File: src/rtl/bpsk_ctrl_pkg.sv
// bpsk_ctrl_pkg: shared definitions for the Costas lock controller.
//   state_t    - controller FSM states (IDLE..LOCKED encoded 0..4)
//   GAIN_*     - gain_sel codes driven to the loop filter
//   METRIC_W   - width of the signed window metric
//   abs_sat()  - 16-bit absolute value with -32768 clamped to 32767
package bpsk_ctrl_pkg;

    typedef enum logic [2:0] {
        S_IDLE   = 3'd0,
        S_SETTLE = 3'd1,
        S_SWEEP  = 3'd2,
        S_TRACK  = 3'd3,
        S_LOCKED = 3'd4
    } state_t;

    localparam logic [1:0] GAIN_OFF    = 2'd0;
    localparam logic [1:0] GAIN_WIDE   = 2'd1;
    localparam logic [1:0] GAIN_NARROW = 2'd2;

    localparam int unsigned METRIC_W = 24;

    function automatic logic [15:0] abs_sat(input logic signed [15:0] x);
        if (x == 16'sh8000)
            return 16'h7fff;
        else if (x < 0)
            return unsigned'(-x);
        else
            return unsigned'(x);
    endfunction

endpackage

File: src/rtl/costas_lock_ctrl_metric_acc.sv
// lock_metric_acc: accumulates (|I| - |Q|) over 2^WIN_LOG2 qualified samples.
//   clk, rst_n      - clock, synchronous active-low reset
//   en              - accumulate enable; low discards any partial window
//   sample_en       - qualifies i_filt/q_filt
//   i_filt, q_filt  - signed 16-bit filtered I/Q
//   done            - high in the cycle the final sample of a window is presented
//   win_metric      - completed window sum (valid while done), saturated to METRIC_W
//   metric          - registered last completed window metric
module lock_metric_acc
    import bpsk_ctrl_pkg::*;
#(
    parameter int unsigned WIN_LOG2 = 8
) (
    input  logic                       clk,
    input  logic                       rst_n,
    input  logic                       en,
    input  logic                       sample_en,
    input  logic signed [15:0]         i_filt,
    input  logic signed [15:0]         q_filt,
    output logic                       done,
    output logic signed [METRIC_W-1:0] win_metric,
    output logic signed [METRIC_W-1:0] metric
);

    // Accumulator is kept at least one bit wider than the metric so the
    // saturation bounds below are representable.
    localparam int unsigned ACC_W = (WIN_LOG2 + 17 > METRIC_W) ? WIN_LOG2 + 17 : METRIC_W + 1;
    localparam logic signed [ACC_W-1:0] SAT_HI = ACC_W'((1 << (METRIC_W - 1)) - 1);
    localparam logic signed [ACC_W-1:0] SAT_LO = ~SAT_HI;

    logic [WIN_LOG2-1:0]     cnt;
    logic signed [ACC_W-1:0] acc;
    logic signed [ACC_W-1:0] sum;
    logic signed [16:0]      diff;

    always_comb begin
        diff = $signed({1'b0, abs_sat(i_filt)}) - $signed({1'b0, abs_sat(q_filt)});
        sum  = acc + ACC_W'(diff);
        done = en && sample_en && (cnt == '1);
        if (sum > SAT_HI)
            win_metric = METRIC_W'(SAT_HI);
        else if (sum < SAT_LO)
            win_metric = METRIC_W'(SAT_LO);
        else
            win_metric = METRIC_W'(sum);
    end

    always_ff @(posedge clk) begin
        if (!rst_n) begin
            cnt    <= '0;
            acc    <= '0;
            metric <= '0;
        end else begin
            if (done)
                metric <= win_metric;
            if (!en) begin
                cnt <= '0;
                acc <= '0;
            end else if (sample_en) begin
                cnt <= cnt + WIN_LOG2'(1);
                acc <= done ? '0 : sum;
            end
        end
    end

endmodule

File: src/rtl/costas_lock_ctrl.sv
// costas_lock_ctrl: acquisition/lock controller for a BPSK Costas loop.
// Sweeps the NCO frequency control word around INIT_FREQ until the window
// metric sum(|I|-|Q|) passes LOCK_THR, then narrows the loop and reports lock.
//   clk, rst_n        - clock, synchronous active-low reset
//   start, abort      - one-cycle acquisition start / return-to-IDLE pulses
//   sample_en         - qualifies i_filt/q_filt
//   i_filt, q_filt    - signed 16-bit FIR outputs
//   fcw_base          - FCW seed for the loop filter
//   loop_en, gain_sel - loop filter enable and bandwidth (0 off, 1 wide, 2 narrow)
//   locked, state_o   - lock status and current FSM encoding
//   metric_o          - last completed window metric
// Build option: define COSTAS_LOCK_CTRL_HYST_EN to require LOSS_CNT consecutive
// failing windows before unlocking (default: a single failing window unlocks).
module costas_lock_ctrl
    import bpsk_ctrl_pkg::*;
#(
    parameter logic [31:0]        INIT_FREQ   = 32'd42949673,
    parameter logic [31:0]        SWEEP_STEP  = 32'd429497,
    parameter int unsigned        SWEEP_STEPS = 16,
    parameter int unsigned        WIN_LOG2    = 8,
    parameter int unsigned        SETTLE_CYC  = 128,
    parameter logic signed [23:0] LOCK_THR    = 24'sd1048576,
    parameter int unsigned        LOSS_CNT    = 4
) (
    input  logic                       clk,
    input  logic                       rst_n,
    input  logic                       start,
    input  logic                       abort,
    input  logic                       sample_en,
    input  logic signed [15:0]         i_filt,
    input  logic signed [15:0]         q_filt,
    output logic [31:0]                fcw_base,
    output logic                       loop_en,
    output logic [1:0]                 gain_sel,
    output logic                       locked,
    output logic [2:0]                 state_o,
    output logic signed [METRIC_W-1:0] metric_o
);

`ifdef COSTAS_LOCK_CTRL_HYST_EN
    localparam int unsigned LOSS_LIM = LOSS_CNT;
`else
    localparam int unsigned LOSS_LIM = 1;
`endif

    localparam int unsigned SW = $clog2(2 * SWEEP_STEPS + 1);
    localparam int unsigned CW = $clog2(SETTLE_CYC + 1);
    localparam int unsigned FW = $clog2(LOSS_LIM + 1);

    state_t                    state, state_nxt;
    logic [31:0]               fcw_nxt, fcw_step, offs;
    logic [SW-1:0]             step_idx, step_nxt, step_adv;
    logic [CW-1:0]             settle_cnt, settle_nxt;
    logic [FW-1:0]             fail_cnt, fail_nxt;
    logic                      acc_en, win_done, win_pass;
    logic signed [METRIC_W-1:0] win_metric;

    assign acc_en = (state == S_SWEEP) || (state == S_TRACK) || (state == S_LOCKED);

    lock_metric_acc #(
        .WIN_LOG2(WIN_LOG2)
    ) u_acc (
        .clk       (clk),
        .rst_n     (rst_n),
        .en        (acc_en),
        .sample_en (sample_en),
        .i_filt    (i_filt),
        .q_filt    (q_filt),
        .done      (win_done),
        .win_metric(win_metric),
        .metric    (metric_o)
    );

    assign win_pass = (win_metric >= LOCK_THR);

    // Next sweep point: step_idx counts failed steps; even index -> +, odd -> -,
    // magnitude (idx/2 + 1) steps. After 2*SWEEP_STEPS points, back to INIT_FREQ.
    always_comb begin
        offs = SWEEP_STEP * (32'(step_idx >> 1) + 32'd1);
        if (step_idx == SW'(2 * SWEEP_STEPS)) begin
            fcw_step = INIT_FREQ;
            step_adv = '0;
        end else begin
            fcw_step = step_idx[0] ? INIT_FREQ - offs : INIT_FREQ + offs;
            step_adv = step_idx + SW'(1);
        end
    end

    always_comb begin
        state_nxt  = state;
        fcw_nxt    = fcw_base;
        step_nxt   = step_idx;
        settle_nxt = '0;
        fail_nxt   = fail_cnt;
        case (state)
            S_IDLE: begin
                if (start) begin
                    fcw_nxt   = INIT_FREQ;
                    step_nxt  = '0;
                    fail_nxt  = '0;
                    state_nxt = S_SETTLE;
                end
            end
            S_SETTLE: begin
                if (settle_cnt == CW'(SETTLE_CYC - 1))
                    state_nxt = S_SWEEP;
                else
                    settle_nxt = settle_cnt + CW'(1);
            end
            S_SWEEP, S_TRACK: begin
                if (win_done) begin
                    if (win_pass) begin
                        state_nxt = (state == S_SWEEP) ? S_TRACK : S_LOCKED;
                        fail_nxt  = '0;
                    end else begin
                        fcw_nxt   = fcw_step;
                        step_nxt  = step_adv;
                        state_nxt = S_SETTLE;
                    end
                end
            end
            S_LOCKED: begin
                if (win_done) begin
                    if (win_pass) begin
                        fail_nxt = '0;
                    end else if (fail_cnt == FW'(LOSS_LIM - 1)) begin
                        fail_nxt  = '0;
                        state_nxt = S_SETTLE;
                    end else begin
                        fail_nxt = fail_cnt + FW'(1);
                    end
                end
            end
            default: state_nxt = S_IDLE;
        endcase
        if (abort)
            state_nxt = S_IDLE;
    end

    always_ff @(posedge clk) begin
        if (!rst_n) begin
            state      <= S_IDLE;
            fcw_base   <= INIT_FREQ;
            step_idx   <= '0;
            settle_cnt <= '0;
            fail_cnt   <= '0;
        end else begin
            state      <= state_nxt;
            fcw_base   <= fcw_nxt;
            step_idx   <= step_nxt;
            settle_cnt <= settle_nxt;
            fail_cnt   <= fail_nxt;
        end
    end

    // Outputs decode the registered state, so locked moves on the same edge
    // that registers the completing window's metric.
    always_comb begin
        loop_en  = acc_en;
        locked   = (state == S_LOCKED);
        state_o  = state;
        case (state)
            S_SETTLE, S_SWEEP:  gain_sel = GAIN_WIDE;
            S_TRACK, S_LOCKED:  gain_sel = GAIN_NARROW;
            default:            gain_sel = GAIN_OFF;
        endcase
    end

endmodule

File: config.mk
export PLATFORM = ihp-sg13g2
export DESIGN_NAME = costas_lock_ctrl
export DESIGN_NICKNAME = d
export VERILOG_FILES = /design/src/rtl/bpsk_ctrl_pkg.sv /design/src/rtl/costas_lock_ctrl_metric_acc.sv /design/src/rtl/costas_lock_ctrl.sv
export SDC_FILE = /design/constraint.sdc
export NUM_CORES = 1
export LEC_CHECK = 0
export BUFFER_PORTS_ARGS = -buffer_cell sg13g2_buf_1
export CORE_MARGIN = 22
export CORE_UTILIZATION = 33
export DETAILED_ROUTE_END_ITERATION = 6
export GPL_ROUTABILITY_DRIVEN = 0
export PLACE_DENSITY = 0.54
export SYNTH_ARGS = -nofsm -noshare
export SYNTH_HDL_FRONTEND = slang
export SYNTH_SLANG_ARGS = --single-unit
File: constraint.sdc
create_clock -name clk -period 5.4 [get_ports clk]
set_input_delay 1.08 -clock clk [delete_from_list [all_inputs] [get_ports clk]]
set_output_delay 1.08 -clock clk [all_outputs]
set_load 0.01 [all_outputs]
File: ihp-sg13g2_excerpts/config.mk
# Some lines of ihp-sg13g2/config.mk
# A value set with ?= is a default, which the design's own settings replace.
export DONT_USE_CELLS += \
sg13g2_lgcp_1 \
sg13g2_sighold \
sg13g2_slgcp_1 \
sg13g2_dfrbp_2
export CORE_MARGIN ?= 17.5
export PLACE_DENSITY ?= 0.65
export MIN_ROUTING_LAYER    ?= Metal2
export MAX_ROUTING_LAYER    ?= Metal5
File: ihp-sg13g2_excerpts/tech.lef
# Some lines of ihp-sg13g2/lef/sg13g2_tech.lef
LAYER Metal2
  TYPE ROUTING ;
  DIRECTION VERTICAL ;
  PITCH 0.48 ;
  WIDTH 0.20 ;
END Metal2
LAYER Metal3
  TYPE ROUTING ;
  DIRECTION HORIZONTAL ;
  PITCH 0.42 ;
  WIDTH 0.20 ;
END Metal3
LAYER Metal4
  TYPE ROUTING ;
  DIRECTION VERTICAL ;
  PITCH 0.48 ;
  WIDTH 0.20 ;
END Metal4
LAYER Metal5
  TYPE ROUTING ;
  DIRECTION HORIZONTAL ;
  PITCH 0.42 ;
  WIDTH 0.20 ;
END Metal5
# Some lines of ihp-sg13g2/lef/sg13g2_stdcell.lef
SITE CoreSite
  CLASS CORE ;
  SIZE 0.48 BY 3.78 ;
END CoreSite
File: ihp-sg13g2_excerpts/setRC.tcl
# Some lines of ihp-sg13g2/setRC.tcl
# Resistance in kohm and capacitance in pF, per um of wire. Final timing uses extracted values instead.
set_layer_rc -layer Metal2 -resistance 2.53519E-03 -capacitance 1.69121E-04
set_layer_rc -layer Metal3 -resistance 1.54329E-03 -capacitance 1.82832E-04
set_layer_rc -layer Metal4 -resistance 6.31424E-04 -capacitance 1.66454E-04
set_layer_rc -layer Metal5 -resistance 6.84051E-04 -capacitance 8.57431E-05
set_wire_rc -signal -resistance 2.07259E-03 -capacitance 1.73072E-04
set_wire_rc -clock -resistance 2.48603E-03 -capacitance 1.44812E-04
File: ihp-sg13g2_excerpts/cells.lib
/* Excerpt of the cell library that the flow read, with its values unchanged. It holds, for a
   selection of cell families, the type with the most total area after synthesis (run 1). It also
   covers part of the worst setup path after layout (run 1). Delay tables are given for some arcs of
   that path. Where several tables fit an arc's edges, the slowest sets its delay; tables that set
   no delay on this path are left out. Further tables are examples, with their first few index
   points only. Everything else is left out. */
/* ihp-sg13g2/lib/sg13g2_stdcell_typ_1p20V_25C.lib */
library (sg13g2_stdcell_typ_1p20V_25C) {
  delay_model : table_lookup;
  capacitive_load_unit (1,pf);
  leakage_power_unit : "1pW";
  time_unit : "1ns";
  voltage_unit : "1V";
  input_threshold_pct_fall : 50;
  input_threshold_pct_rise : 50;
  nom_temperature : 25;
  nom_voltage : 1.2;
  output_threshold_pct_fall : 50;
  output_threshold_pct_rise : 50;
  slew_lower_threshold_pct_fall : 20;
  slew_lower_threshold_pct_rise : 20;
  slew_upper_threshold_pct_fall : 80;
  slew_upper_threshold_pct_rise : 80;
  operating_conditions (sg13g2_stdcell_typ_1p20V_25C) {
    process : 1;
    temperature : 25;
    voltage : 1.2;
  }
  power_lut_template (POWER_7x7ds1) {
    variable_1 : input_transition_time;
    variable_2 : total_output_net_capacitance;
  }
  lu_table_template (TIMING_DELAY_7x7ds1) {
    variable_1 : input_net_transition;
    variable_2 : total_output_net_capacitance;
  }
  power_lut_template (passive_POWER_7x1ds1) {
    variable_1 : input_transition_time;
  }
  cell (sg13g2_a21oi_1) {
    area : 9.072;
    cell_leakage_power : 114.477;
    pin (Y) {
      direction : "output";
      function : "!((A1*A2)+B1)";
      max_capacitance : 0.3;
    }
    pin (A1) {
      direction : "input";
      capacitance : 0.00301392;
    }
    pin (A2) {
      direction : "input";
      capacitance : 0.00304949;
    }
    pin (B1) {
      direction : "input";
      capacitance : 0.00287829;
    }
  }
  cell (sg13g2_dfrbpq_1) {
    area : 48.9888;
    cell_leakage_power : 510.516;
    pin (Q) {
      direction : "output";
      function : "IQ";
      max_capacitance : 0.3;
    }
    pin (CLK) {
      direction : "input";
      capacitance : 0.00276968;
      internal_power () {
        rise_power (passive_POWER_7x1ds1) {
          index_1 ("0.0186, 0.0966");
          values ( \
            "0.0110468, 0.0106605" \
          );
        }
      }
    }
    pin (D) {
      direction : "input";
      capacitance : 0.00141962;
    }
    pin (RESET_B) {
      direction : "input";
      capacitance : 0.00508666;
    }
    ff (IQ,IQN) {
      clear : "RESET_B'";
      clocked_on : "CLK";
      next_state : "D";
    }
  }
  cell (sg13g2_mux2_1) {
    area : 18.144;
    pin (X) {
      direction : "output";
      function : "(!S*A0)+(S*A1)";
      max_capacitance : 0.3;
      timing () {
        related_pin : "S";
        timing_sense : negative_unate;
        timing_type : combinational;
        when : "(A0 * !A1)";
        cell_fall (TIMING_DELAY_7x7ds1) {
          index_1 ("0.0186, 0.0966, 0.174, 0.3294, 0.6408, 1.263, 2.5074");
          index_2 ("0.001, 0.0234, 0.039, 0.0648, 0.108, 0.18, 0.3");
          values ( \
            "0.138607, 0.204684, 0.240811, 0.299048, 0.395457, 0.555442, 0.821987", \
            "0.171992, 0.237997, 0.274246, 0.332492, 0.428918, 0.58914, 0.855724", \
            "0.193266, 0.259153, 0.295551, 0.353757, 0.450214, 0.610351, 0.876965", \
            "0.223782, 0.289763, 0.326061, 0.384371, 0.480781, 0.640974, 0.90745", \
            "0.268417, 0.334422, 0.370815, 0.429111, 0.525507, 0.685743, 0.952196", \
            "0.330238, 0.396961, 0.433315, 0.491585, 0.588106, 0.748273, 1.01484", \
            "0.412935, 0.481315, 0.517845, 0.576458, 0.672935, 0.833431, 1.0999" \
          );
        }
      }
    }
    pin (A0) {
      direction : "input";
      capacitance : 0.00278055;
    }
    pin (A1) {
      direction : "input";
      capacitance : 0.00288461;
    }
    pin (S) {
      direction : "input";
      capacitance : 0.00505031;
    }
  }
  cell (sg13g2_nor2_1) {
    area : 7.2576;
    cell_leakage_power : 82.9235;
    pin (Y) {
      direction : "output";
      function : "!(A+B)";
      max_capacitance : 0.3;
    }
    pin (A) {
      direction : "input";
      capacitance : 0.00304068;
    }
    pin (B) {
      direction : "input";
      capacitance : 0.00291906;
    }
  }
  cell (sg13g2_o21ai_1) {
    area : 9.072;
    cell_leakage_power : 126.64;
    pin (Y) {
      direction : "output";
      function : "!((A1+A2)*B1)";
      max_capacitance : 0.3;
      timing () {
        related_pin : "A2";
        timing_sense : negative_unate;
        timing_type : combinational;
        cell_rise (TIMING_DELAY_7x7ds1) {
          index_1 ("0.0186, 0.0966, 0.174, 0.3294, 0.6408, 1.263, 2.5074");
          index_2 ("0.001, 0.0234, 0.039, 0.0648, 0.108, 0.18, 0.3");
          values ( \
            "0.0584838, 0.216364, 0.323736, 0.501108, 0.797254, 1.29094, 2.11355", \
            "0.0878974, 0.251992, 0.359716, 0.537206, 0.834034, 1.32767, 2.1505", \
            "0.108542, 0.286795, 0.394957, 0.572486, 0.869307, 1.3633, 2.186", \
            "0.138326, 0.351492, 0.466028, 0.646014, 0.942668, 1.43697, 2.25916", \
            "0.182284, 0.454787, 0.590403, 0.787454, 1.09313, 1.58775, 2.4096", \
            "0.246029, 0.602823, 0.773941, 1.01491, 1.36082, 1.8818, 2.7062", \
            "0.341258, 0.812032, 1.03885, 1.34698, 1.78162, 2.39048, 3.28783" \
          );
        }
      }
      internal_power () {
        related_pin : "B1";
        rise_power (POWER_7x7ds1) {
          index_1 ("0.0186, 0.0966, 0.174");
          index_2 ("0.001, 0.0234, 0.039");
          values ( \
            "0.00172614, 0.00224959, 0.00224182", \
            "0.00156982, 0.00200902, 0.00204874", \
            "0.00172095, 0.00186158, 0.00200056" \
          );
        }
      }
    }
    pin (A1) {
      direction : "input";
      capacitance : 0.00337155;
    }
    pin (A2) {
      direction : "input";
      capacitance : 0.0033406;
    }
    pin (B1) {
      direction : "input";
      capacitance : 0.00320963;
    }
  }
}
* Word-level counts from Yosys, hierarchy flattened
Index checks and enable logic that the tools add are counted.
Cells by class: add/subtract/negate cells 11, $mul 1, div/mod/pow operators 0, order comparisons 5, equality and inequality tests 17, shifts and indexed selects 0, muxes and demuxes 35, bitwise logic cells 2, reductions and logical operators 16
Operators by type and width (count):
- 32-bit two-way mux | 5
- 16-bit two-way mux | 4
- 32-bit case mux with 2 select lines | 1
- 24-bit two-way mux | 2
- 16-bit == test (second input constant) | 2
- 16-bit by 1-bit less-than comparator with 1-bit output (second input constant) | 2
- 16-bit negator | 2
- 26-bit by 25-bit adder with 27-bit output (first input constant) | 1
- 26-bit by 25-bit subtractor with 27-bit output (first input constant) | 1
- 25-bit by 17-bit adder with 25-bit output | 1
- 25-bit by 24-bit greater-than comparator with 1-bit output (second input constant) | 1
- 25-bit by 24-bit less-than comparator with 1-bit output (second input constant) | 1
- 19-bit by 6-bit multiplier with 25-bit output (first input constant) | 1
- 25-bit two-way mux | 1
- 24-bit by 22-bit >= comparator with 1-bit output (second input constant) | 1
- 3-bit two-way mux | 8
- 6-bit two-way mux | 4
- 16-bit by 16-bit subtractor with 17-bit output | 1
- 8-bit by 1-bit adder with 8-bit output (second input constant) | 2
- 2-bit != test (second input constant) | 6
- 3-bit case mux with 4 select lines | 1
- 6-bit case mux with 2 select lines | 1
- 8-bit by 7-bit == test with 1-bit output (second input constant) | 1
- 8-bit == test (second input constant) | 1
- other kinds (23) | 36
Storage, ports and cells: register bits after elaboration 107, bits in latches 0, memory bits (writable) 0, bits in read-only memories 0, input bits 37, output and inout bits 63, word-level logic and storage cells 95, memories 0

* Logic depth before layout (Yosys ltp)
Gate-level depths: netlist (run 1).
depth after elaboration 12, depth in mapped cells 29, depth with buffers taken out 20

* Cells and area by module
From an unflattened synthesis (run 1), not the netlist that was laid out.
Second synthesis, totals: cell total of the unflattened synthesis 1557, area, all modules 19130.6 um^2
Modules (own cells, without submodules):
- lock_metric_acc | instances 1, cells an instance 982, area each 11817.6 um^2, sequential area each 2792.4 um^2
- costas_lock_ctrl | instances 1, cells an instance 575, area each 7313.0 um^2, sequential area each 2106.5 um^2

* Worst setup path after synthesis (run 1)
OpenSTA, ideal clock, no wires.
path type in2reg, start point input i_filt[0], end point register fcw_base[16], library setup time 123 ps, arrival 4522 ps, required time 5277 ps, slack 755 ps, stages 25, path buffers 5, path through buf_8 or4_1 buf_2 nor4_1 a21oi_1 mux2_1 nor2b_1 nor4_1 and2_1 buf_2 a221oi_1 a221oi_1 and3_2 a221oi_1 a21o_1 a221oi_1 mux2_1 a221oi_1 nor2b_1 a21oi_2 o21ai_1 buf_8 buf_8 mux2_1 nand2b_1
On the way: longest elaborated chain between the ends 11, elaborated cells on any way between the ends 14, those cells by class add/sub (3); order compare (4); eq/ne (2); mux (4); reduce/logical (1)
RTL lines:
- start, declared | RTL line costas_lock_ctrl.sv:30 | input logic signed [15:0] i_filt,
- 16-bit negator or 16-bit by 1-bit less-than comparator with 1-bit output (tied branches) | RTL line bpsk_ctrl_pkg.sv:26, bpsk_ctrl_pkg.sv:25
- 16-bit two-way mux | RTL line bpsk_ctrl_pkg.sv:25 | else if (x < 0)
- 16-bit two-way mux * | RTL line bpsk_ctrl_pkg.sv:23 | if (x == 16'sh8000)
- 16-bit by 16-bit subtractor with 17-bit output * | RTL line costas_lock_ctrl_metric_acc.sv:37 | diff = $signed({1'b0, abs_sat(i_filt)}) - $signed({1'b0, abs_sat(q_filt)});
- 25-bit by 17-bit adder with 25-bit output * | RTL line costas_lock_ctrl_metric_acc.sv:38 | sum = acc + ACC_W'(diff);
- 25-bit by 24-bit less-than comparator with 1-bit output | RTL line costas_lock_ctrl_metric_acc.sv:42 | else if (sum < SAT_LO)
- 24-bit two-way mux | RTL line costas_lock_ctrl_metric_acc.sv:42
- 24-bit two-way mux * | RTL line costas_lock_ctrl_metric_acc.sv:40 | if (sum > SAT_HI)
- 24-bit by 22-bit >= comparator with 1-bit output * | RTL line costas_lock_ctrl.sv:74 | assign win_pass = (win_metric >= LOCK_THR);
- 2-bit != test (no line) *
- 4-bit AND reduction (no line) *
- end signal, assigned | RTL line costas_lock_ctrl.sv:149 | fcw_base <= fcw_nxt;
- end, declared | RTL line costas_lock_ctrl.sv:32 | output logic [31:0] fcw_base,
Every way passes the cells marked *; elsewhere a longest branch is shown, timed or not. A chain may end at the register's enable or synchronous reset.

* Worst setup path after layout (run 1)
start point input q_filt[1], end point register fcw_base[16]
On the way: longest elaborated chain between the ends 11, elaborated cells on any way between the ends 14, those cells by class add/sub (3); order compare (4); eq/ne (2); mux (4); reduce/logical (1)
RTL lines:
- start, declared | RTL line costas_lock_ctrl.sv:31 | input logic signed [15:0] q_filt,
- 16-bit negator or 16-bit by 1-bit less-than comparator with 1-bit output (tied branches) | RTL line bpsk_ctrl_pkg.sv:26, bpsk_ctrl_pkg.sv:25
- 16-bit two-way mux | RTL line bpsk_ctrl_pkg.sv:25
- 16-bit two-way mux * | RTL line bpsk_ctrl_pkg.sv:23
- 16-bit by 16-bit subtractor with 17-bit output * | RTL line costas_lock_ctrl_metric_acc.sv:37
- 25-bit by 17-bit adder with 25-bit output * | RTL line costas_lock_ctrl_metric_acc.sv:38
- 25-bit by 24-bit less-than comparator with 1-bit output | RTL line costas_lock_ctrl_metric_acc.sv:42
- 24-bit two-way mux | RTL line costas_lock_ctrl_metric_acc.sv:42
- 24-bit two-way mux * | RTL line costas_lock_ctrl_metric_acc.sv:40
- 24-bit by 22-bit >= comparator with 1-bit output * | RTL line costas_lock_ctrl.sv:74
- 2-bit != test (no line) *
- 4-bit AND reduction (no line) *
Marked as above.

* Use of the excerpt's cells after synthesis (run 1)
Instances and area:
- dfrbpq_1 | count 100, area 4898.9 um^2
- o21ai_1 | count 162, area 1469.7 um^2
- nor2_1 | count 182, area 1320.9 um^2
- a21oi_1 | count 126, area 1143.1 um^2
- mux2_1 | count 30, area 544.3 um^2
- other types (36) | count 871, area 8821.2 um^2
- total | count 1471, area 18198.0 um^2

* Worst setup path after layout (run 1), arc by arc
Extracted parasitics: loads include the wires, and delays are computed at the effective capacitance, not at the whole load.
Start of the path: path type in2reg, input arrival 1.0800 ns
Arcs:
- buf_1 | pins A -> X, edges rise -> rise, wire delay to the input 0.0000 ns, input slew 0.0001 ns, load 0.0275 pF, arc delay 0.1185 ns
- buf_1 | pins A -> X, edges rise -> rise, wire delay to the input 0.0002 ns, input slew 0.1176 ns, load 0.0421 pF, arc delay 0.2070 ns
- and3_2 | pins C -> X, edges rise -> rise, wire delay to the input 0.0002 ns, input slew 0.1767 ns, load 0.0057 pF, arc delay 0.1878 ns
- o21ai_1 | pins A2 -> Y, edges rise -> fall, wire delay to the input 0.0001 ns, input slew 0.0408 ns, load 0.0076 pF, arc delay 0.0748 ns
- and4_1 | pins C -> X, edges fall -> fall, wire delay to the input 0.0000 ns, input slew 0.0693 ns, load 0.0316 pF, arc delay 0.1755 ns
- a221oi_1 | pins A1 -> Y, edges fall -> rise, wire delay to the input 0.0005 ns, input slew 0.1062 ns, load 0.0150 pF, arc delay 0.2646 ns
- nand2_1 | pins B -> Y, edges rise -> fall, wire delay to the input 0.0002 ns, input slew 0.2471 ns, load 0.0109 pF, arc delay 0.1435 ns
- nand4_1 | pins C -> Y, edges fall -> rise, wire delay to the input 0.0001 ns, input slew 0.1017 ns, load 0.0136 pF, arc delay 0.1097 ns
- nand4_1 | pins D -> Y, edges rise -> fall, wire delay to the input 0.0002 ns, input slew 0.0980 ns, load 0.0205 pF, arc delay 0.2665 ns
- buf_1 | pins A -> X, edges fall -> fall, wire delay to the input 0.0002 ns, input slew 0.2747 ns, load 0.0157 pF, arc delay 0.1626 ns
- a221oi_1 | pins A2 -> Y, edges fall -> rise, wire delay to the input 0.0002 ns, input slew 0.0623 ns, load 0.0078 pF, arc delay 0.1965 ns
- nor2_1 | pins A -> Y, edges rise -> fall, wire delay to the input 0.0000 ns, input slew 0.1667 ns, load 0.0046 pF, arc delay 0.0795 ns
- [... 2 more ...]
- a21o_1 | pins A1 -> X, edges rise -> rise, wire delay to the input 0.0003 ns, input slew 0.2679 ns, load 0.0082 pF, arc delay 0.1880 ns
- a221oi_1 | pins A1 -> Y, edges rise -> fall, wire delay to the input 0.0001 ns, input slew 0.0520 ns, load 0.0135 pF, arc delay 0.1242 ns
- buf_1 | pins A -> X, edges fall -> fall, wire delay to the input 0.0002 ns, input slew 0.1259 ns, load 0.0359 pF, arc delay 0.1776 ns
- and3_1 | pins B -> X, edges fall -> fall, wire delay to the input 0.0006 ns, input slew 0.1170 ns, load 0.0073 pF, arc delay 0.1256 ns
- a221oi_1 | pins B2 -> Y, edges fall -> rise, wire delay to the input 0.0000 ns, input slew 0.0353 ns, load 0.0081 pF, arc delay 0.1772 ns
- nor2b_1 | pins B_N -> Y, edges rise -> rise, wire delay to the input 0.0001 ns, input slew 0.1652 ns, load 0.0101 pF, arc delay 0.1780 ns
- a21oi_2 | pins A1 -> Y, edges rise -> fall, wire delay to the input 0.0000 ns, input slew 0.1006 ns, load 0.0132 pF, arc delay 0.0946 ns
- o21ai_1 | pins A2 -> Y, edges fall -> rise, wire delay to the input 0.0003 ns, input slew 0.0673 ns, load 0.0117 pF, arc delay 0.1538 ns
- buf_2 | pins A -> X, edges rise -> rise, wire delay to the input 0.0002 ns, input slew 0.1484 ns, load 0.0356 pF, arc delay 0.1637 ns
- buf_2 | pins A -> X, edges rise -> rise, wire delay to the input 0.0013 ns, input slew 0.0839 ns, load 0.0522 pF, arc delay 0.1654 ns
- mux2_1 | pins S -> X, edges rise -> fall, wire delay to the input 0.0011 ns, input slew 0.1130 ns, load 0.0028 pF, arc delay 0.1817 ns
- nand2b_1 | pins A_N -> Y, edges fall -> fall, wire delay to the input 0.0000 ns, input slew 0.0375 ns, load 0.0037 pF, arc delay 0.0821 ns
At the end point: arrival 5.2425 ns, required time 5.5764 ns, slack 0.3339 ns

==> load_flow_metrics.sql, run 1 <==
INSERT INTO impl_metrics (metric_group, metric, value, unit) VALUES
('sta', 'setup-tns-final', '0', 'ns'),
('critical_path', 'timing.critical_path.max_delay_family', 'compound AO/OA/AOI/OAI gates', ''),
('synthesis', 'synth.largest_area_cell', 'sg13g2_dfrbpq_1', ''),
('sta', 'setup_viol', '0', ''),
('clocking', 'cts_hold_buffers', '0', ''),
('synthesis', 'syn-cell-area', '18200', 'µm²'),
('hold_path', 'hold_path_class', 'reg -> reg', ''),
('sta', 'finClkSkew', '0.00733', 'ns'),
('layout', 'area.growth.synth_to_final', '11.4', '%'),
('layout', 'fin_cells', '1704', ''),
('place', 'detailed_place.area', '19400', 'µm²'),
('sta', 'pin_slew_with_the_least_headroom_to_its_limit', '0.421', 'ns'),
('clocking', 'cts_post_setup_buffers_inserted', '0', ''),
('global_routing', 'antenna_violations_before_repair', '0', ''),
('drt', 'wire_per_inst', '26.1', 'µm'),
('critical_path', 'critical_path_peak_fanout', '8', ''),
('synthesis', 'syn-instance-count', '1471', ''),
('clocking', 'numCtsBuffers', '17', ''),
('layout', 'final-seq-area', '4900', 'µm²'),
('place', 'place_ws', '0.00541', 'ns'),
('synthesis', 'synth_ff_type', 'sg13g2_dfrbpq_1', ''),
('synthesis', 'synth-warning-count', '1', ''),
('status', 'run_status', 'complete, but fails checks', ''),
('critical_path', 'timing.critical_path.required', '5.58', 'ns'),
('synthesis', 'post-synth-top-count-cell', 'sg13g2_nor2_1', ''),
('drt', 'metal3_wirelength', '20.3', 'mm'),
('synthesis', 'yosys_register_bits', '100', ''),
('drt', 'num_vias', '10700', ''),
('clocking', 'worstSkewPairLatency', '0.30', 'ns'),
('synthesis', 'synth_sequential_area_ratio', '0.269', ''),
('flow_run', 'cap_violations', '0', ''),
('sta', 'final_hold_viol_count', '0', ''),
('sta', 'fanout_violations', '1', ''),
('status', 'violations', 'fanout limit', ''),
('drt', 'antenna_violating_nets_post_route', '0', ''),
('sta', 'fmax', '197', 'MHz'),
('critical_path', 'critPathArrivalTime', '5.24', 'ns'),
('layout', 'multi_input_comb_area', '11700', 'µm²'),
('pwr', 'worst_ir_drop_vdd', '0.00157', 'V'),
('drt', 'drt-initial-drc-count', '625', ''),
('layout', 'antennaDiodeCount', '0', ''),
('critical_path', 'delay_contributed_by_the_slowest_stage_of_the_critical_path', '0.27', 'ns'),
('sta', 'max-slew-margin-rel', '0.832', ''),
('global_routing', 'global_route_wire_length_before_repair', '70.2', 'mm'),
('clocking', 'cts_num_sinks', '100', ''),
('sta', 'final-max-slew-violation-count', '0', ''),
('drt', 'routed-wl-metal4', '1.21', 'mm'),
('pwr', 'power.density', '103', 'nW/µm²'),
('critical_path', 'path_buf_inv', '6', ''),
('clocking', 'clock_path_buffers', '2', ''),
('clocking', 'cts_htree_levels', '4', ''),
('critical_path', 'worstSetupPathType', 'in -> reg', ''),
('global_routing', 'grt_start_max_net_pins', '17', ''),
('pwr', 'leakage', '2170', 'nW'),
('synthesis', 'synth.top_cells.by_area', 'sg13g2_dfrbpq_1 (27%), sg13g2_o21ai_1 (8.1%), sg13g2_nor2_1 (7.3%)', ''),
('sta', 'timing.final.ws_setup', '0.334', 'ns'),
('drt', 'routed_length_on_metal2', '22.8', 'mm'),
('place', 'final_hpwl_dp', '35.9', 'mm'),
('clocking', 'cts.root.buffer_cell', 'sg13g2_buf_8', ''),
('die', 'die_width', '279', 'µm'),
('die', 'num_rows', '61', ''),
('synthesis', 'synth_cell_count_leaders', 'sg13g2_nor2_1 (182), sg13g2_o21ai_1 (162), sg13g2_nand2_1 (127)', ''),
('layout', 'drive_above_1_share', '0.0288', ''),
('layout', 'count_of_nets_after_finishing', '1731', ''),
('place', 'number_of_placed_cells_counting_well_taps', '1671', ''),
('global_routing', 'gr-usage-all-layers', '0.0751', ''),
('layout', 'final_design_area_no_fill', '20300', 'µm²'),
('sta', 'hold-worst-slack', '0.287', 'ns'),
('layout', 'layout_utilization', '0.375', ''),
('critical_path', 'end_kind', 'register', ''),
('critical_path', 'critical-path-top-cell-by-count', 'sg13g2_a221oi_1', '');
path summary, 6_finish.rpt:
path / from / endpoint / cells after the start
setup / recovery: q_filt[1] / fcw_base[16] / 26
hold / removal: settle_cnt[7] / settle_cnt[7] / 1
setup reg to reg: u_acc.acc[0] / fcw_base[16] / 23
hold reg to reg: settle_cnt[7] / settle_cnt[7] / 1
final cells by class:
cell class	count	area share
Clock inverter	12	0.00322
Sequential cell	100	0.242
Timing Repair Buffer	242	0.0884
Multi-Input combinational cell	1169	0.576
Inverter	58	0.0156
Clock buffer	17	0.0370
Tie cell	106	0.0379
cells by family after synthesis:
kind of cell              synth area share
AOI/OAI and AO/OA                    0.238
xor gates and xnor gates            0.0694
buffers and inverters               0.0881
DFF                                  0.269
muxes                               0.0331
other                             0.000798
and+or+nand+nor                      0.302
worst register-to-register path, stage delays in order, from the launching register on:
cell and delay (ns):
sg13g2_dfrbpq_1 0.21, sg13g2_buf_1 0.16, sg13g2_nor2_1 0.08, sg13g2_nor3_1 0.06, sg13g2_mux2_1 0.12, sg13g2_nor2b_1 0.07
sg13g2_nor4_1 0.23, sg13g2_and2_1 0.19, sg13g2_a221oi_1 0.10, sg13g2_a221oi_1 0.23, sg13g2_and3_2 0.19, sg13g2_a221oi_1 0.13
sg13g2_a21o_1 0.15, sg13g2_a221oi_1 0.23, sg13g2_buf_1 0.22, sg13g2_mux2_1 0.23, sg13g2_mux2_1 0.14, sg13g2_nor2b_1 0.10
sg13g2_a21oi_2 0.09, sg13g2_o21ai_1 0.15, sg13g2_buf_2 0.16, sg13g2_buf_2 0.17, sg13g2_mux2_1 0.18, sg13g2_nand2b_1 0.08
power breakdown:
part	internal [mW]	total, mW	switching [mW]
Sequential	0.995	0.997	0.00237
Clock	0.450	0.685	0.233
Combinational	0.156	0.416	0.260
Total	1.60	2.10	0.496
per-layer routing:
metal | share of wire | vias to the layer above | track usage
Metal5 | 0.0018 | - | 0
Metal4 | 0.027 | 9 | 0.000167
Metal3 | 0.46 | 249 | 0.126
Metal2 | 0.51 | 4887 | 0.179
Metal1 | - | 5563 | -
flip-flops by register name, summed over array words and instances, names as in the netlist:
| register | cells |
|---|---|
| u_acc.metric | 24 |
| settle_cnt | 8 |
| u_acc.acc | 25 |
| fcw_base | 26 |
| step_idx | 6 |
| state_o | 3 |
| u_acc.cnt | 8 |
layout by cell type, fill, tap and decap left out, types with 6 or more instances in the layout:
| cell type | count |
|---|---|
| sg13g2_a21oi_1 | 126 |
| sg13g2_nand3b_1 | 9 |
| sg13g2_buf_16 | 16 |
| sg13g2_nand4_1 | 24 |
| sg13g2_nor2b_1 | 25 |
| sg13g2_a21o_1 | 31 |
| sg13g2_buf_1 | 230 |
| sg13g2_nor3_1 | 42 |
| sg13g2_tielo | 6 |
| sg13g2_or3_1 | 13 |
| sg13g2_nand2_1 | 127 |
| sg13g2_xor2_1 | 18 |
| sg13g2_nor2_1 | 182 |
| sg13g2_tiehi | 100 |
| sg13g2_a221oi_1 | 42 |
| sg13g2_nand2b_1 | 24 |
| sg13g2_dfrbpq_1 | 100 |
| sg13g2_xnor2_1 | 69 |
| sg13g2_mux2_1 | 30 |
| sg13g2_nand3_1 | 52 |
| sg13g2_nor4_1 | 20 |
| sg13g2_or2_1 | 22 |
| sg13g2_and3_1 | 9 |
| sg13g2_buf_2 | 11 |
| sg13g2_inv_1 | 70 |
| sg13g2_and4_1 | 12 |
| sg13g2_a22oi_1 | 60 |
| sg13g2_o21ai_1 | 162 |
| sg13g2_and2_1 | 44 |
No activity file was read; power rests on OpenSTA's default activity.
==> run 2, diff against run 1 <==
Settings changed: ABC_AREA set to 1.
==> run 2 against run 1 <==
The flow still finishes with violations (fanout limit). Sequential share of layout area is 2.1 points higher. Global-route usage fell by 0.97 points. Die area decreased by 12%. Hold slack worse by 0.017 ns. Critical path type unchanged. Largest power group is now combinational cells.
==> load_flow_metrics.sql, run 2 <==
INSERT INTO impl_metrics (metric_group, metric, value, unit) VALUES
('global_routing', 'grt_util_metal4', '0.000698', ''),
('drt', 'drt_drc_violations_left', '0', ''),
('synthesis', 'yosys_register_bits', '100', ''),
('sta', 'max-slew-margin-rel', '0.871', ''),
('hold_path', 'min-delay-start', 'settle_cnt[0]', ''),
('pwr', 'worst_ir_drop_vdd', '0.00419', 'V'),
('critical_path', 'worstSetupPathType', 'in -> reg', ''),
('pwr', 'power.internal', '1.93', 'mW'),
('synthesis', 'syn-cell-area', '15600', 'µm²'),
('critical_path', 'path_buf_inv', '7', ''),
('hold_path', 'holdPathStages', '1', ''),
('layout', 'largest_register_ffs', '26', ''),
('pwr', 'power.clock.fraction', '0.238', ''),
('layout', 'final_design_area_no_fill', '18700', 'µm²'),
('clocking', 'clk_pin_slew_worst_paths', '0.03', 'ns'),
('clocking', 'numCtsBuffers', '17', ''),
('drt', 'drt_first_pass_iters', '4', ''),
('sta', 'fanout_violations', '1', ''),
('clocking', 'cts_htree_levels', '4', ''),
('clocking', 'clock_path_buffers', '2', ''),
('die', 'die-height', '261', 'µm'),
('synthesis', 'synth.largest_area_cell', 'sg13g2_dfrbpq_1', ''),
('critical_path', 'timing.critical_path.max_delay_family', 'simple AND/OR/NAND/NOR gates', ''),
('sta', 'final_min_period_over_clock_period', '0.955', ''),
('synthesis', 'synth_comb_area_leader', 'simple AND/OR/NAND/NOR gates', ''),
('critical_path', 'worst_setup_path_start_kind', 'primary input', ''),
('global_routing', 'metal3_usage', '0.106', ''),
('die', 'die-area', '68400', 'µm²'),
('synthesis', 'post_synth_and_or_nand_nor_area_fraction', '0.352', ''),
('place', 'number_of_placed_cells_counting_well_taps', '1535', ''),
('hold_path', 'hold_path_class', 'reg -> reg', ''),
('critical_path', 'critical_path_peak_fanout', '8', ''),
('synthesis', 'synth_ff_type', 'sg13g2_dfrbpq_1', ''),
('die', 'tapcell.inserted', '0', ''),
('pwr', 'comb_pwr_share', '0.393', ''),
('pwr', 'power.density', '155', 'nW/µm²'),
('sta', 'finClkSkew', '0.0185', 'ns'),
('layout', 'multi_input_comb_area', '9510', 'µm²'),
('clocking', 'cts_tree', 'done', ''),
('pwr', 'power.share.sequential', '0.368', ''),
('layout', 'most-common-layout-cells', 'sg13g2_nand2_1 (246), sg13g2_buf_1 (186), sg13g2_inv_1 (152)', ''),
('sta', 'fin_crit', '5.16', 'ns'),
('critical_path', 'timing.critical_path.required', '5.59', 'ns'),
('die', 'num_rows', '57', ''),
('drt', 'vias_per_cell', '5.36', ''),
('critical_path', 'timing.rr.end', 'fcw_base[8]', ''),
('layout', 'fillers', '3103', ''),
('pwr', 'total_switching_power', '0.965', 'mW'),
('clocking', 'worstSkewPairLatency', '0.31', 'ns'),
('sta', 'pin_slew_with_the_least_headroom_to_its_limit', '0.324', 'ns'),
('critical_path', 'timing.critical_path.depth', '47', ''),
('hold_path', 'min_to', 'settle_cnt[0]', ''),
('global_routing', 'top_usage_layer', 'Metal2', ''),
('critical_path', 'end_kind', 'register', ''),
('critical_path', 'reg2reg_from', 'step_idx[1]', ''),
('drt', 'antenna_violating_nets_post_route', '0', ''),
('clocking', 'cts_hold_buffers', '0', ''),
('status', 'violations', 'fanout limit', ''),
('clocking', 'cts.root.buffer_cell', 'sg13g2_buf_8', ''),
('place', 'placement.io_buffers', '93', ''),
('synthesis', 'synth_cell_count_leaders', 'sg13g2_nand2_1 (260), sg13g2_nor2_1 (158), sg13g2_inv_1 (142)', ''),
('global_routing', 'metal2_demand_to_capacity_share_in_global_routing', '0.161', ''),
('pwr', 'post-layout-total-power', '2.90', 'mW'),
('drt', 'route.final.wire_length', '33.8', 'mm'),
('critical_path', 'r2r_cells', '21', ''),
('critical_path', 'cell_with_the_largest_stage_delay_on_the_worst_path', 'sg13g2_xnor2_1', ''),
('clocking', 'cts_num_sinks', '100', ''),
('place', 'detailed_place.area', '17200', 'µm²'),
('synthesis', 'post-synth-top-count-cell', 'sg13g2_nand2_1', ''),
('synthesis', 'synth-warning-count', '1', ''),
('synthesis', 'synth_compound_gate_area_share', '0.136', ''),
('sta', 'final_hold_viol_count', '0', ''),
('layout', 'area.growth.synth_to_final', '19.5', '%'),
('drt', 'wire_per_inst', '21.2', 'µm'),
('synthesis', 'synth_sequential_area_ratio', '0.314', ''),
('critical_path', 'regToRegSetupSlack', '2.05', 'ns'),
('synthesis', 'synth_xor_xnor_area_share', '0.111', ''),
('sta', 'fmax', '194', 'MHz'),
('sta', 'final-max-slew-violation-count', '0', ''),
('drt', 'drt-initial-drc-count', '300', ''),
('sta', 'grt_setup_unrepaired', 'true', ''),
('critical_path', 'critPathArrivalTime', '5.34', 'ns'),
('die', 'io_pins', '100', ''),
('layout', 'antennaDiodeCount', '0', ''),
('global_routing', 'grt_start_max_net_pins', '17', ''),
('global_routing', 'antenna_violations_before_repair', '0', ''),
('sta', 'setup_viol', '0', ''),
('synthesis', 'syn-mean-instance-area', '12.0', 'µm²'),
('place', 'final_hpwl_dp', '28.1', 'mm'),
('synthesis', 'synth_largest_type_area_fraction', '0.314', ''),
('critical_path', 'delay_contributed_by_the_slowest_stage_of_the_critical_path', '0.19', 'ns'),
('layout', 'largest_registers', 'fcw_base x26, u_acc.acc x25, u_acc.metric x24', ''),
('drt', 'num_vias', '8549', ''),
('layout', 'final-seq-area', '4900', 'µm²'),
('layout', 'mostFrequentLayoutCell', 'sg13g2_nand2_1', ''),
('layout', 'drive_above_1_share', '0.0984', ''),
('synthesis', 'syn-instance-count', '1299', ''),
('layout', 'count_of_nets_after_finishing', '1623', ''),
('global_routing', 'gr-usage-all-layers', '0.0654', ''),
('status', 'run_status', 'complete, but fails checks', ''),
('synthesis', 'synth.distinct_cells', '36', ''),
('global_routing', 'global_route_wire_length_before_repair', '53.6', 'mm'),
('layout', 'largest-register', 'fcw_base', ''),
('die', 'die_width', '261', 'µm'),
('pwr', 'leakage', '1820', 'nW'),
('critical_path', 'critical-path-top-cell-by-count', 'sg13g2_nand2_2', ''),
('die', 'initial_core_util', '0.334', ''),
('synthesis', 'synth.area.mux_share', '0', ''),
('global_routing', 'grt_remaining_overflow', '0', ''),
('pwr', 'power_switching_share', '0.333', ''),
('layout', 'fin_cells', '1596', ''),
('flow_run', 'cap_violations', '0', ''),
('synthesis', 'synth.top_cells.by_area', 'sg13g2_dfrbpq_1 (31%), sg13g2_nand2_1 (12%), sg13g2_xnor2_1 (7.4%)', ''),
('die', 'floorplan.core_area', '46700', 'µm²'),
('global_routing', 'grt_pass1_vias', '8720', '');
run 2: layout make-up:
cell class,instances,area share
clock buffers,17,0.0402
clock inverters,12,0.00350
inverters,144,0.0432
multi-input cells,1007,0.510
flip-flops and latches,100,0.263
tie cells,106,0.0412
repair buffers,210,0.0998
run 2: stage by stage:
stage / setup TNS [ns] / utilization / setup slack [ns] / hold slack (ns)
2_1_floorplan: 0 / - / 0.378 / 0.246
3_3_place_gp: -1.12 / 0.367 / -0.0621 / 0.257
3_5_place_dp: -5.68 / 0.367 / -0.207 / 0.265
4_1_cts: 0 / 0.385 / 0.108 / 0.276
5_1_grt: -5.25 / 0.399 / -0.182 / 0.293
6_report: 0 / 0.399 / 0.244 / 0.271
run 2: worst max-delay path by stage:
stage | startpoint | to | slack, ns
global route | q_filt[1] | fcw_base[14] | -0.18
detailed placement | i_filt[0] | fcw_base[16] | -0.21
global placement | q_filt[1] | step_idx[5] | -0.06
CTS | i_filt[0] | fcw_base[12] | 0.11
finish | q_filt[1] | fcw_base[16] | 0.24
floorplan | q_filt[0] | fcw_base[15] | 0.38
run 2: power groups by stage:
stage	logic, mW	clock network (mW)	registers [mW]
final	1.14	0.690	1.07
after global routing	1.28	0.738	1.07
after CTS	1.07	0.712	1.07
after detailed placement	1.06	0	1.08
after global placement	1.06	0	1.08
after floorplan	0.833	0	1.07
run 2: layer usage:
metal / wire, µm / vias up / part of all wire
Metal1: - / 4673 / -
Metal4: 841 / 0 / 0.025
Metal2: 18000 / 3767 / 0.53
Metal3: 14900 / 109 / 0.44
Metal5: 0 / - / 0
run 2: cell families (layout without fill, tap and decap cells):
group | count (synthesis) | count (layout)
other | 2 | 106
and+or+nand+nor | 665 | 665
xor gates and xnor gates | 119 | 119
DFF | 100 | 100
AOI/OAI and AO/OA | 223 | 223
buffers and inverters | 190 | 383
run 2: timing repair:
action | 4_1_cts | 5_1_grt
resized for setup | 0 | 69
setup buffers | 0 | 34
endpoints found under the setup margin | 0 | 57
